<file path="src/rtl/add_sub_seq_ctrl_if.sv">
// add_sub_seq_ctrl_if: operand/result handshake bundle for the nibble-serial add/sub controller
interface add_sub_seq_ctrl_if #(parameter int WIDTH = 16);
    logic             in_valid;
    logic             in_ready;
    logic             m;
    logic [WIDTH-1:0] a;
    logic [WIDTH-1:0] b;
    logic             out_valid;
    logic             out_ready;
    logic [WIDTH-1:0] sum;
    logic             co;
    logic             ovf;
    logic             busy;
    modport master (output in_valid, m, a, b, out_ready,
                    input  in_ready, out_valid, sum, co, ovf, busy);
    modport slave  (input  in_valid, m, a, b, out_ready,
                    output in_ready, out_valid, sum, co, ovf, busy);
endinterface

</file>
<file path="src/rtl/add_sub_seq_ctrl.sv">
// add_sub_seq_ctrl: WIDTH-bit add/subtract computed one nibble per cycle, LSB nibble first,
// with valid/ready handshakes on operands and result.
module add_sub_seq_ctrl #(
    parameter int WIDTH = 16
) (
    input logic               clk,
    input logic               rst,
    add_sub_seq_ctrl_if.slave bus
);
    localparam int N  = WIDTH / 4;
    localparam int IW = $clog2(N);
    localparam logic [1:0] IDLE = 2'd0;
    localparam logic [1:0] RUN  = 2'd1;
    localparam logic [1:0] DONE = 2'd2;
    logic [1:0]       state;
    logic [IW-1:0]    idx;
    logic             carry;
    logic             m_r;
    logic [WIDTH-1:0] a_r;
    logic [WIDTH-1:0] b_r;
    logic [WIDTH-1:0] sum_r;
    logic             co_r;
    logic             ovf_r;
    logic [3:0]       a_nib;
    logic [3:0]       b_nib;
    logic [4:0]       nib_sum;
    logic [3:0]       low3_sum;
    logic             last;
    always_comb begin
        a_nib    = a_r[{idx, 2'b00} +: 4];
        b_nib    = b_r[{idx, 2'b00} +: 4] ^ {4{m_r}};
        nib_sum  = {1'b0, a_nib} + {1'b0, b_nib} + {4'b0, carry};
        // carry out of bit 2 is the carry into the MSB when this is the top nibble
        low3_sum = {1'b0, a_nib[2:0]} + {1'b0, b_nib[2:0]} + {3'b0, carry};
        last     = idx == IW'(N - 1);
    end
    assign bus.in_ready  = state == IDLE && !rst;
    assign bus.out_valid = state == DONE;
    assign bus.busy      = state != IDLE;
    assign bus.sum       = sum_r;
    assign bus.co        = co_r;
    assign bus.ovf       = ovf_r;
    always_ff @(posedge clk) begin
        if (rst) begin
            state <= IDLE;
            idx   <= '0;
            carry <= 1'b0;
            m_r   <= 1'b0;
            a_r   <= '0;
            b_r   <= '0;
            sum_r <= '0;
            co_r  <= 1'b0;
            ovf_r <= 1'b0;
        end else if (state == IDLE) begin
            if (bus.in_valid) begin
                state <= RUN;
                a_r   <= bus.a;
                b_r   <= bus.b;
                m_r   <= bus.m;
                carry <= bus.m;
                idx   <= '0;
                sum_r <= '0;
            end
        end else if (state == RUN) begin
            sum_r[{idx, 2'b00} +: 4] <= nib_sum[3:0];
            carry <= nib_sum[4];
            idx   <= last ? '0 : idx + 1'b1;
            if (last) begin
                state <= DONE;
                co_r  <= nib_sum[4];
                ovf_r <= nib_sum[4] ^ low3_sum[3];
            end
        end else begin
            state <= bus.out_ready ? IDLE : DONE;
        end
    end
endmodule

</file>
<file path="src/flat_wrapper.sv">
// flat-port wrapper written by rule: the top's interface ports become plain ports
module add_sub_seq_ctrl_flat 
#(
    parameter int WIDTH = 16
)
  (clk, rst, bus_in_valid, bus_m, bus_a, bus_b, bus_out_ready, bus_in_ready, bus_out_valid, bus_sum, bus_co, bus_ovf, bus_busy);
  add_sub_seq_ctrl_if #(.WIDTH(WIDTH)) bus_i ();
  input logic clk;
  input logic rst;
  input wire logic [$bits(bus_i.in_valid)-1:0] bus_in_valid;
  input wire logic [$bits(bus_i.m)-1:0] bus_m;
  input wire logic [$bits(bus_i.a)-1:0] bus_a;
  input wire logic [$bits(bus_i.b)-1:0] bus_b;
  input wire logic [$bits(bus_i.out_ready)-1:0] bus_out_ready;
  output wire logic [$bits(bus_i.in_ready)-1:0] bus_in_ready;
  output wire logic [$bits(bus_i.out_valid)-1:0] bus_out_valid;
  output wire logic [$bits(bus_i.sum)-1:0] bus_sum;
  output wire logic [$bits(bus_i.co)-1:0] bus_co;
  output wire logic [$bits(bus_i.ovf)-1:0] bus_ovf;
  output wire logic [$bits(bus_i.busy)-1:0] bus_busy;
  assign bus_i.in_valid = bus_in_valid;
  assign bus_i.m = bus_m;
  assign bus_i.a = bus_a;
  assign bus_i.b = bus_b;
  assign bus_i.out_ready = bus_out_ready;
  assign bus_in_ready = bus_i.in_ready;
  assign bus_out_valid = bus_i.out_valid;
  assign bus_sum = bus_i.sum;
  assign bus_co = bus_i.co;
  assign bus_ovf = bus_i.ovf;
  assign bus_busy = bus_i.busy;
  add_sub_seq_ctrl #(.WIDTH(WIDTH)) u_core (.clk(clk), .rst(rst), .bus(bus_i));
endmodule
</file>
<file path="config.mk">
export PLATFORM = asap7
export DESIGN_NAME = add_sub_seq_ctrl_flat
export DESIGN_NICKNAME = d
export VERILOG_FILES = /design/src/rtl/add_sub_seq_ctrl_if.sv /design/src/rtl/add_sub_seq_ctrl.sv /design/src/flat_wrapper.sv
export SDC_FILE = /design/constraint.sdc
export NUM_CORES = 1
export LEC_CHECK = 0
export ABC_AREA = 1
export BUFFER_PORTS_ARGS = -buffer_cell BUFx2_ASAP7_75t_R
export CORE_ASPECT_RATIO = 1.75
export CORE_MARGIN = 1
export CORE_UTILIZATION = 55
export CORNER = WC
export CTS_CLUSTER_SIZE = 20
export DETAILED_ROUTE_END_ITERATION = 10
export PLACE_DENSITY = 0.79
export SLEW_MARGIN = 25
export SYNTH_ARGS = -nofsm -noshare
export SYNTH_HDL_FRONTEND = slang
export SYNTH_SLANG_ARGS = --single-unit
</file>
<file path="constraint.sdc">
# times in ps, capacitances in fF
create_clock -name clk -period 750 [get_ports clk]
set_input_delay 112.5 -clock clk [delete_from_list [all_inputs] [get_ports clk]]
set_output_delay 112.5 -clock clk [all_outputs]
set_load 0.5 [all_outputs]
</file>
==> reports/metrics.csv, run 1 <==
metric;value;unit
run status;complete, no violations;
worst-path maximum fanout;9;
DRT iter0 DRCs;56;
fin cells;504;
RR Endpoint;u_core.bus.sum[5]$_SDFFE_PP0P_;
library cells used by synthesis;33;
total track usage;0.0815;
area leader, netlist;DFFHQNx1;
Final Worst Setup Slack;34.0;ps
total CTS buffers;5;
CP arrival;785;ps
share of cells above drive strength 1;0.435;
Post-CTS Hold Buffers;0;
FF-to-FF setup slack;34;ps
top cells by count, synth;INVx1 (66), OA21x2 (63), DFFHQNx1 (56);
top_reg_cell synth;DFFHQNx1;
ranking of synthesized cells by area;DFFHQNx1 (36%), OA21x2 (14%), INVx1 (6.4%), AOI21x1 (5.7%), NAND2x1 (3.9%);
reg2reg start;u_core.idx[0]$_SDFFE_PP0P_;
Remaining DRCs;0;
Setup-failing EPs final;0;
pre-CTS setup slack;40.6;ps
IO buf count;57;
syn nets;406;
clock skew after layout;6.25;ps
static leakage;640;nW
placed insts;494;
htree depth;2;
crit share post-route;0.955;
drt first pass iters;2;
YS warnings;1;
# nets final;454;
vias in the first global route;2932;
worst slew pin tran;180;ps
Yosys reg bits;56;
Max rail drop VDD;1.35;mV
Routed WL per cell;1.52;um
largest net degree at the start of global routing;42;
gpl congestion;0.528;
GRT Residual Overflow;0;
multi-input logic area;23.2;um2
die width;8.86;um
Layout fillers;483;
Root Buffer Master;BUFx4;
Initial Util;0.560;
first-pass GRT wire length;1.29;mm
total routed wirelength;768;um
final setup TNS;0;ps
Post-CTS Setup Repair Bufs;0;
area of the core;80.8;um2
PwrDens;3320;nW/um2
Max Transition Viols Final;0;
Chip Height;14;um
WHS Endpoint;u_core.a_r[10]$_SDFFE_PP0P_;
Worst Hold Depth;2;
max_cap viols;0;
die area;124;um2
CTS Sinks;56;
HP Class;in2reg;
clock slew at reported path FFs;48;ps
num ports;58;
Required @ worst endpoint;819;ps
FMAX;1400;MHz
TritonCTS clock tree;done;
via count;2968;
antenna-violating nets left;0;
WS Path Type;reg2reg;
P&R area growth vs syn;13.9;%
worst-case reg-to-reg path depth;12;
CP Capture Type;register;
ant diodes;0;
FFs w/ async S/R, synth;0;
post-DP HPWL;629;um
Post-CTS Resized;0;
latest clock arrival within the worst-skew pair;88;ps
most common cell in the synthesized netlist;INVx1;
Final Hold Fails;0;
unrepaired setup endpoints after global routing;false;
Seq/Total Area, Yosys;0.361;
area share of the largest cell type after synthesis;0.361;
worst rel slew slack;0.438;
Startpoint Class;register;
CTS max path bufs;2;
Post-Syn Area per Cell;0.123;um2
Worst Hold Launch;bus_a[10];
Mapped Cells;367;
via/cell ratio;5.89;
Netlist Area Pre-Place;45.3;um2
FP Rows;44;
min cycle time layout;716;ps
sequential cell area;16.3;um2
==> cells in the final DEF (no fill, tap or decap), types with 2 or more instances in the layout <==
master	count
AND2x2	18
AND2x4	2
AND3x1	4
AO21x1	16
AO221x1	2
AO22x1	4
AO32x1	2
AOI21x1	22
AOI22x1	2
BUFx2	61
BUFx4	5
BUFx6f	2
DFFHQNx1	56
FAx1	2
INVx1	64
INVx2	7
NAND2x1	20
NAND2x2	2
NAND3x1	5
NOR2x1	18
NOR2x2	4
NOR3x1	2
OA211x2	6
OA21x2	63
OAI21x1	14
XOR2x2	2
==> metrics by stage <==
stage / total power [mW] / utilization / hold slack [ps] / cell area, um2
final: 0.171 / 0.638 / 52.7 / 51.6
after CTS: 0.172 / 0.634 / 51.3 / 51.3
after global routing: 0.177 / 0.638 / 46.2 / 51.6
after floorplan: 0.124 / - / 95.1 / 45.3
after global placement: 0.129 / 0.620 / 101 / 50.1
after detailed placement: 0.130 / 0.620 / 103 / 50.1
==> power breakdown <==
part	switching, mW	leakage [nW]	internal [mW]
clock network	0.0229	21.3	0.0213
logic	0.0262	466	0.0217
registers	0.00290	153	0.0758
total	0.0520	640	0.119
==> flip-flops by register name, summed over array words and instances (netlist names) <==
register / flops
u_core.bus.co: 1
u_core.idx: 2
u_core.a_r: 16
u_core.b_r: 16
u_core.state: 2
u_core.carry: 1
u_core.bus.sum: 16
u_core.m_r: 1
u_core.bus.ovf: 1
==> cell type report <==
type / count / area share
clock buffers: 6 / 0.0184
clock inverters: 2 / 0.00368
inverters: 73 / 0.0687
multi-input cells: 215 / 0.449
flip-flops and latches: 56 / 0.317
well taps: 88 / 0.0498
repair buffers: 64 / 0.0936
==> critical path: stages (launching register included) <==
cell      delay [ps]
DFFHQNx1         154
INVx8             39
NOR2x1            46
AO22x1            55
AO221x1           50
XOR2x2            46
FAx1              49
INVx1             41
FAx1              87
INVx1             35
AND3x1            42
AO21x1            24
AND2x2            29
==> metal layers <==
metal / routed length [um] / track usage / share of wire / vias up
M7: 0 / 0 / 0 / -
M6: 0 / 0 / 0 / 0
M5: 40 / 0.0365 / 0.052 / 0
M4: 60 / 0.0255 / 0.078 / 36
M3: 416 / 0.181 / 0.54 / 135
M2: 250 / 0.150 / 0.33 / 1540
M1: - / - / - / 1257
==> kinds of logic (layout without fill, tap and decap cells) <==
| family | Yosys count | in the layout | synth area share |
|---|---|---|---|
| compound gates | 131 | 131 | 0.311 |
| xor+xnor | 3 | 3 | 0.0110 |
| fa+ha+maj | 2 | 2 | 0.00902 |
| buf+inv | 96 | 145 | 0.128 |
| flops | 56 | 56 | 0.361 |
| simple gates | 79 | 79 | 0.181 |
==> how the worst max path moves through the flow <==
stage,endpoint,startpoint,depth (start not counted),slack (ps)
finish,u_core.bus.sum[5]$_SDFFE_PP0P_,u_core.idx[0]$_SDFFE_PP0P_,12,34
global route,u_core.bus.sum[5]$_SDFFE_PP0P_,u_core.idx[0]$_SDFFE_PP0P_,12,4
CTS,u_core.bus.sum[5]$_SDFFE_PP0P_,u_core.idx[0]$_SDFFE_PP0P_,12,35
detailed placement,u_core.bus.sum[5]$_SDFFE_PP0P_,u_core.idx[0]$_SDFFE_PP0P_,12,41
global placement,u_core.bus.sum[5]$_SDFFE_PP0P_,u_core.idx[0]$_SDFFE_PP0P_,12,54
floorplan,u_core.bus.sum[1]$_SDFFE_PP0P_,u_core.idx[0]$_SDFFE_PP0P_,13,128
(Power assumes the default switching activity.)
==> run 2: changes to the inputs <==
ABC_AREA = not set   (was 1)
==> run 2 against run 1 <==
Compared with the run above:
- register-to-register slack better by 10 ps
- global-route usage hardly changed
- worst setup slack better by 10 ps
- worst hold slack better by 13 ps
- total power is 8.4% lower
- wire length is 3.3% higher
- sequential share of layout area is 0.85 points higher
- sequential power is 0.5% lower
- critical path type unchanged
==> reports/metrics.csv, run 2 <==
metric;value;unit
YS warnings;1;
Post-CTS Hold Buffers;0;
commonest cells after routing, fill and taps aside;BUFx2 (65), DFFHQNx1 (55), OA211x2 (48);
GRT Residual Overflow;0;
clock slew at reported path FFs;43;ps
ant diodes;0;
critical path cell sequence;BUFx3 > NOR2x1 > AO21x1 > AO21x1 > FAx1 > INVx1 > FAx1 > INVx1 > XNOR2x2 > XNOR2x2 > OA21x2 > NOR2x1;
largest net degree at the start of global routing;25;
WS Path Type;reg2reg;
vias in the first global route;3011;
min cycle time layout;706;ps
drt first pass iters;3;
syn nets;424;
TritonCTS clock tree;done;
clock skew after layout;5.60;ps
most common cell after layout, fill and taps aside;BUFx2;
total CTS buffers;5;
antenna-violating nets left;0;
area of the core;82.1;um2
Crit path largest cell delay;147;ps
Seq/Total Area, Yosys;0.351;
placed insts;479;
Required @ worst endpoint;813;ps
Int Power;0.112;mW
worst slew pin tran;150;ps
CP max stage cell;DFFHQNx2;
area share of the largest cell type after synthesis;0.351;
worst-case reg-to-reg path depth;12;
WHS Endpoint;u_core.state[1]$_SDFFE_PP0P_;
clock share of power;0.223;
Routed WL per cell;1.63;um
CP Capture Type;register;
final setup TNS;0;ps
Top Family by Delay on Critical Path;buffers and inverters;
Power Total;0.157;mW
static leakage;594;nW
reg2reg start;u_core.idx[0]$_SDFFE_PP0P_;
Max rail drop VDD;0.904;mV
Final Worst Setup Slack;44.4;ps
Mapped Cells;385;
# nets final;439;
Yosys reg bits;56;
Post-CTS Resized;0;
Root Buffer Master;BUFx4;
Layout fillers;488;
CTS Sinks;56;
total track usage;0.0814;
top cells by count, synth;BUFx2 (56), DFFHQNx1 (56), OA211x2 (48);
Post-CTS Setup Repair Bufs;0;
library cells used by synthesis;30;
htree depth;2;
unrepaired setup endpoints after global routing;false;
gpl congestion;0.534;
total routed wirelength;793;um
first-pass GRT wire length;1.31;mm
HP Class;in2reg;
Netlist Area Pre-Place;46.6;um2
pre-CTS setup slack;54.1;ps
FMAX;1420;MHz
FF-to-FF setup slack;44;ps
FFs w/ async S/R, synth;0;
IO buf count;57;
fin cells;488;
Startpoint Class;register;
Final Hold Fails;0;
ranking of synthesized cells by area;DFFHQNx1 (35%), OA211x2 (12%), BUFx2 (8.8%), NAND2x1 (6.6%), NOR2x1 (4.5%);
CTS max path bufs;2;
Chip Height;14.2;um
share of cells above drive strength 1;0.445;
max_cap viols;0;
PwrDens;3120;nW/um2
power share of the combinational group;0.278;
area leader, netlist;DFFHQNx1;
switching power;0.0443;mW
top_reg_cell synth;DFFHQNx1;
Max Transition Viols Final;0;
RR Endpoint;u_core.bus.sum[14]$_SDFFE_PP0P_;
buffers plus inverters on the worst setup path;3;
P&R area growth vs syn;7.95;%
Setup-failing EPs final;0;
via/cell ratio;6.21;
run status;complete, no violations;
latest clock arrival within the worst-skew pair;84;ps
post-DP HPWL;623;um
Initial Util;0.567;
DRT iter0 DRCs;68;
Seq pwr share;0.499;
CP arrival;769;ps
Hold Worst Slack;65.7;ps
num ports;58;
worst-path maximum fanout;19;
worst rel slew slack;0.533;
crit share post-route;0.941;
via count;3030;
Post-Syn Area per Cell;0.121;um2
die width;8.95;um
FP Rows;44;
Remaining DRCs;0;
Worst Hold Launch;bus_out_ready;
Switching Fraction;0.282;
Worst Hold Depth;3;
die area;127;um2
[run 2: cell count changes in the layout (fill, tap and decap cells not counted), sizes merged, moves of 8 or more]
cell | previous run | this run
OAI21 | 14 | 1
AOI21 | 22 | 5
OR3 | 1 | 19
OA21 | 63 | 13
INV | 75 | 45
OR2 | 1 | 20
NAND2 | 22 | 35
AND2 | 21 | 11
OA211 | 6 | 48
OR4 | 0 | 8
AO21 | 16 | 7
[run 2: worst max path at each step]
| stage | start | endpoint | slack, ps | depth (start not counted) |
|---|---|---|---|---|
| after floorplan | u_core.idx[0]$_SDFFE_PP0P_ | u_core.bus.sum[10]$_SDFFE_PP0P_ | 48 | 14 |
| after global placement | u_core.idx[0]$_SDFFE_PP0P_ | u_core.bus.sum[10]$_SDFFE_PP0P_ | 65 | 12 |
| after detailed placement | u_core.idx[0]$_SDFFE_PP0P_ | u_core.bus.sum[10]$_SDFFE_PP0P_ | 54 | 12 |
| after CTS | u_core.idx[0]$_SDFFE_PP0P_ | u_core.bus.sum[14]$_SDFFE_PP0P_ | 48 | 12 |
| after global routing | u_core.idx[0]$_SDFFE_PP0P_ | u_core.bus.sum[14]$_SDFFE_PP0P_ | 16 | 12 |
| final | u_core.idx[0]$_SDFFE_PP0P_ | u_core.bus.sum[14]$_SDFFE_PP0P_ | 44 | 12 |
[run 2: kinds of logic after synthesis]
family	share of synthesized area
and+or+nand+nor	0.245
adders and majority gates	0.00877
AOI/OAI and AO/OA	0.226
buffers and inverters	0.148
xor gates and xnor gates	0.0210
DFF	0.351
[run 2: cell type report]
type,instances,area (um2),area share
multi-input cells,223,23.3,0.464
repair buffers,69,5.25,0.104
clock buffers,7,0.787,0.0157
well taps,88,2.57,0.0511
flip-flops and latches,56,16.3,0.325
inverters,45,1.98,0.0395
[run 2: through the flow]
stage,cell area (um2),util
after global routing,50.3,0.612
after global placement,49.0,0.596
after CTS,50.0,0.609
after detailed placement,49.2,0.599
final,50.3,0.612
after floorplan,46.6,-
[run 2: power groups by stage]
stage,Combinational [mW],Sequential [mW],Clock [mW]
6_report,0.0436,0.0784,0.0349
5_1_grt,0.0458,0.0787,0.0372
4_1_cts,0.0432,0.0784,0.0355
3_5_place_dp,0.0431,0.0813,0
3_3_place_gp,0.0424,0.0813,0
2_1_floorplan,0.0400,0.0802,0
[run 2: worst reg2reg max path, stage delays in order (launching register included)]
cell	delay [ps]
DFFHQNx2	147
BUFx3	80
NOR2x1	30
AO21x1	36
AO21x1	38
FAx1	71
INVx1	45
FAx1	41
INVx1	30
XNOR2x2	48
XNOR2x2	62
OA21x2	42
NOR2x1	15
[run 2: routing by layer]
metal | track usage | share of wire | wire length [um] | vias up
M4 | 0.0242 | 0.066 | 52 | 32
M7 | 0 | 0 | 0 | -
M1 | - | - | - | 1275
M6 | 0 | 0 | 0 | 0
M3 | 0.189 | 0.56 | 448 | 129
M5 | 0.0275 | 0.032 | 25 | 0
M2 | 0.149 | 0.34 | 267 | 1594
==> run 3: changes to the inputs <==
==> constraint.sdc (replaced) <==
# times in ps, capacitances in fF
create_clock -name clk -period 680 [get_ports clk]
set_input_delay 102 -clock clk [delete_from_list [all_inputs] [get_ports clk]]
set_output_delay 102 -clock clk [all_outputs]
set_load 10 [all_outputs]
==> run 3 against run 2 <==
Compared with the run above:
- sequential cell count is the same
- worst hold slack lost 12 ps
- sequential share of layout area is essentially flat
- sequential power grew 9.8%
- non-clock buffer count grew 2
- critical path type unchanged
- largest cell class unchanged
==> reports/metrics.csv, run 3 (synthesized netlist as in run 2, its figures left out) <==
metric;value;unit
latest clock arrival within the worst-skew pair;86;ps
die area;127;um2
Worst Hold Depth;3;
Top Family by Delay on Critical Path;compound AO/OA/AOI/OAI gates;
most common cell after layout, fill and taps aside;BUFx2;
total routed wirelength;822;um
num ports;58;
DRT M2 WL;277;um
routed wire length on M4;45;um
CP max stage cell;DFFHQNx2;
min cycle time layout;640;ps
total CTS buffers;5;
RR Endpoint;u_core.bus.sum[10]$_SDFFE_PP0P_;
run status;complete, no violations;
WS Path Type;reg2reg;
largest net degree at the start of global routing;36;
routed length on M3;461;um
post-DP HPWL;659;um
TritonCTS clock tree;done;
Max rail drop VDD;1.03;mV
worst-path maximum fanout;17;
CP Launch Point;u_core.idx[0]$_SDFFE_PP0P_;
htree depth;2;
Routed WL per cell;1.67;um
Startpoint Class;register;
total track usage;0.0823;
PwrDens;3500;nW/um2
area of the core;82.1;um2
share of cells above drive strength 1;0.449;
Layout fillers;466;
worst rel slew slack;0.454;
CP Capture Type;register;
antenna-violating nets left;0;
Chip Height;14.2;um
Worst Setup EP;u_core.bus.sum[10]$_SDFFE_PP0P_;
# nets final;441;
unrepaired setup endpoints after global routing;false;
Power Total;0.176;mW
vias in the first global route;3008;
FP Rows;44;
number of cells on the critical path;11;
Crit path largest cell delay;130;ps
final setup TNS;0;ps
P&R area growth vs syn;8.05;%
FF-to-FF setup slack;40;ps
max_cap viols;0;
commonest cells after routing, fill and taps aside;BUFx2 (68), DFFHQNx1 (55), OA211x2 (48);
FMAX;1560;MHz
gpl congestion;0.531;
first-pass GRT wire length;1.31;mm
static leakage;594;nW
clock slew at reported path FFs;44;ps
worst-case reg-to-reg path depth;11;
Remaining DRCs;0;
GRT Residual Overflow;0;
Setup-failing EPs final;0;
DRT iter0 DRCs;70;
crit share post-route;0.942;
Post-CTS Resized;0;
Required @ worst endpoint;744;ps
IO buf count;57;
die width;8.95;um
Root Buffer Master;BUFx4;
critical path cell sequence;BUFx2 > NAND2x1 > OA211x2 > OA21x2 > OR2x2 > FAx1 > INVx1 > XNOR2x2 > XNOR2x2 > OA21x2 > NOR2x1;
Final Hold Fails;0;
CP arrival;705;ps
via count;3027;
multi-input logic area;23.3;um2
CTS Sinks;56;
worst slew pin tran;175;ps
clock skew after layout;6.69;ps
via/cell ratio;6.16;
reg2reg start;u_core.idx[0]$_SDFFE_PP0P_;
drt first pass iters;3;
sequential cell area;16.3;um2
buffers plus inverters on the worst setup path;2;
CTS max path bufs;2;
Max Transition Viols Final;0;
Initial Util;0.567;
HP Class;in2reg;
ant diodes;0;
==> run 3: changes by cell type in the layout (fill, tap and decap cells not counted), sizes merged <==
cell,previous run,this run
BUF,76,79
==> run 3: repair_timing <==
action,CTS,global route
hold buffers,0,0
setup buffers,0,2
setup endpoints to repair,0,1
==> run 3: where the power goes <==
part | leakage (nW) | switching [mW] | internal (mW) | total (mW)
registers | 152 | 0.00340 | 0.0825 | 0.0861
logic | 429 | 0.0271 | 0.0251 | 0.0526
clock network | 12.0 | 0.0225 | 0.0148 | 0.0372
==> run 3: tightest hold or removal path, cell delays in order <==
cell and delay (ps):
BUFx2 20, NOR2x1 11, OA21x2 34
==> run 3: per-layer routing <==
metal | global-route usage | vias to the layer above | share of wire
M7 | 0 | - | 0
M6 | 0 | 0 | 0
M5 | 0.0346 | 0 | 0.045
M4 | 0.0239 | 37 | 0.055
M3 | 0.195 | 116 | 0.56
M2 | 0.141 | 1594 | 0.34
M1 | - | 1280 | -
==> run 3: area by class of cell <==
class | count | area share
clock buffer | 8 | 0.0154
multi-input combinational | 223 | 0.464
sequential | 56 | 0.325
inverter | 45 | 0.0394
timing repair buffer | 71 | 0.106
tap | 88 | 0.0510
==> run 3: how the worst min path moves through the flow <==
stage / start / end
CTS: bus_out_ready / u_core.state[1]$_SDFFE_PP0P_
floorplan: u_core.bus.sum[0]$_SDFFE_PP0P_ / u_core.bus.sum[0]$_SDFFE_PP0P_
global route: bus_out_ready / u_core.state[1]$_SDFFE_PP0P_
finish: bus_out_ready / u_core.state[1]$_SDFFE_PP0P_
detailed placement: u_core.bus.sum[1]$_SDFFE_PP0P_ / u_core.bus.sum[1]$_SDFFE_PP0P_
global placement: u_core.bus.sum[8]$_SDFFE_PP0P_ / u_core.bus.sum[8]$_SDFFE_PP0P_
==> run 3: per-stage QoR <==
step	instances	instance area, um2	hold WS, ps	util	setup WS (ps)
floorplan	385	46.7	94.2	-	2.64
global route	491	50.3	52.0	0.613	19.7
CTS	489	50.1	53.1	0.611	24.2
finish	491	50.3	53.8	0.613	39.7
global placement	478	49.0	96.9	0.597	33.8
detailed placement	481	49.4	97.5	0.601	29.1
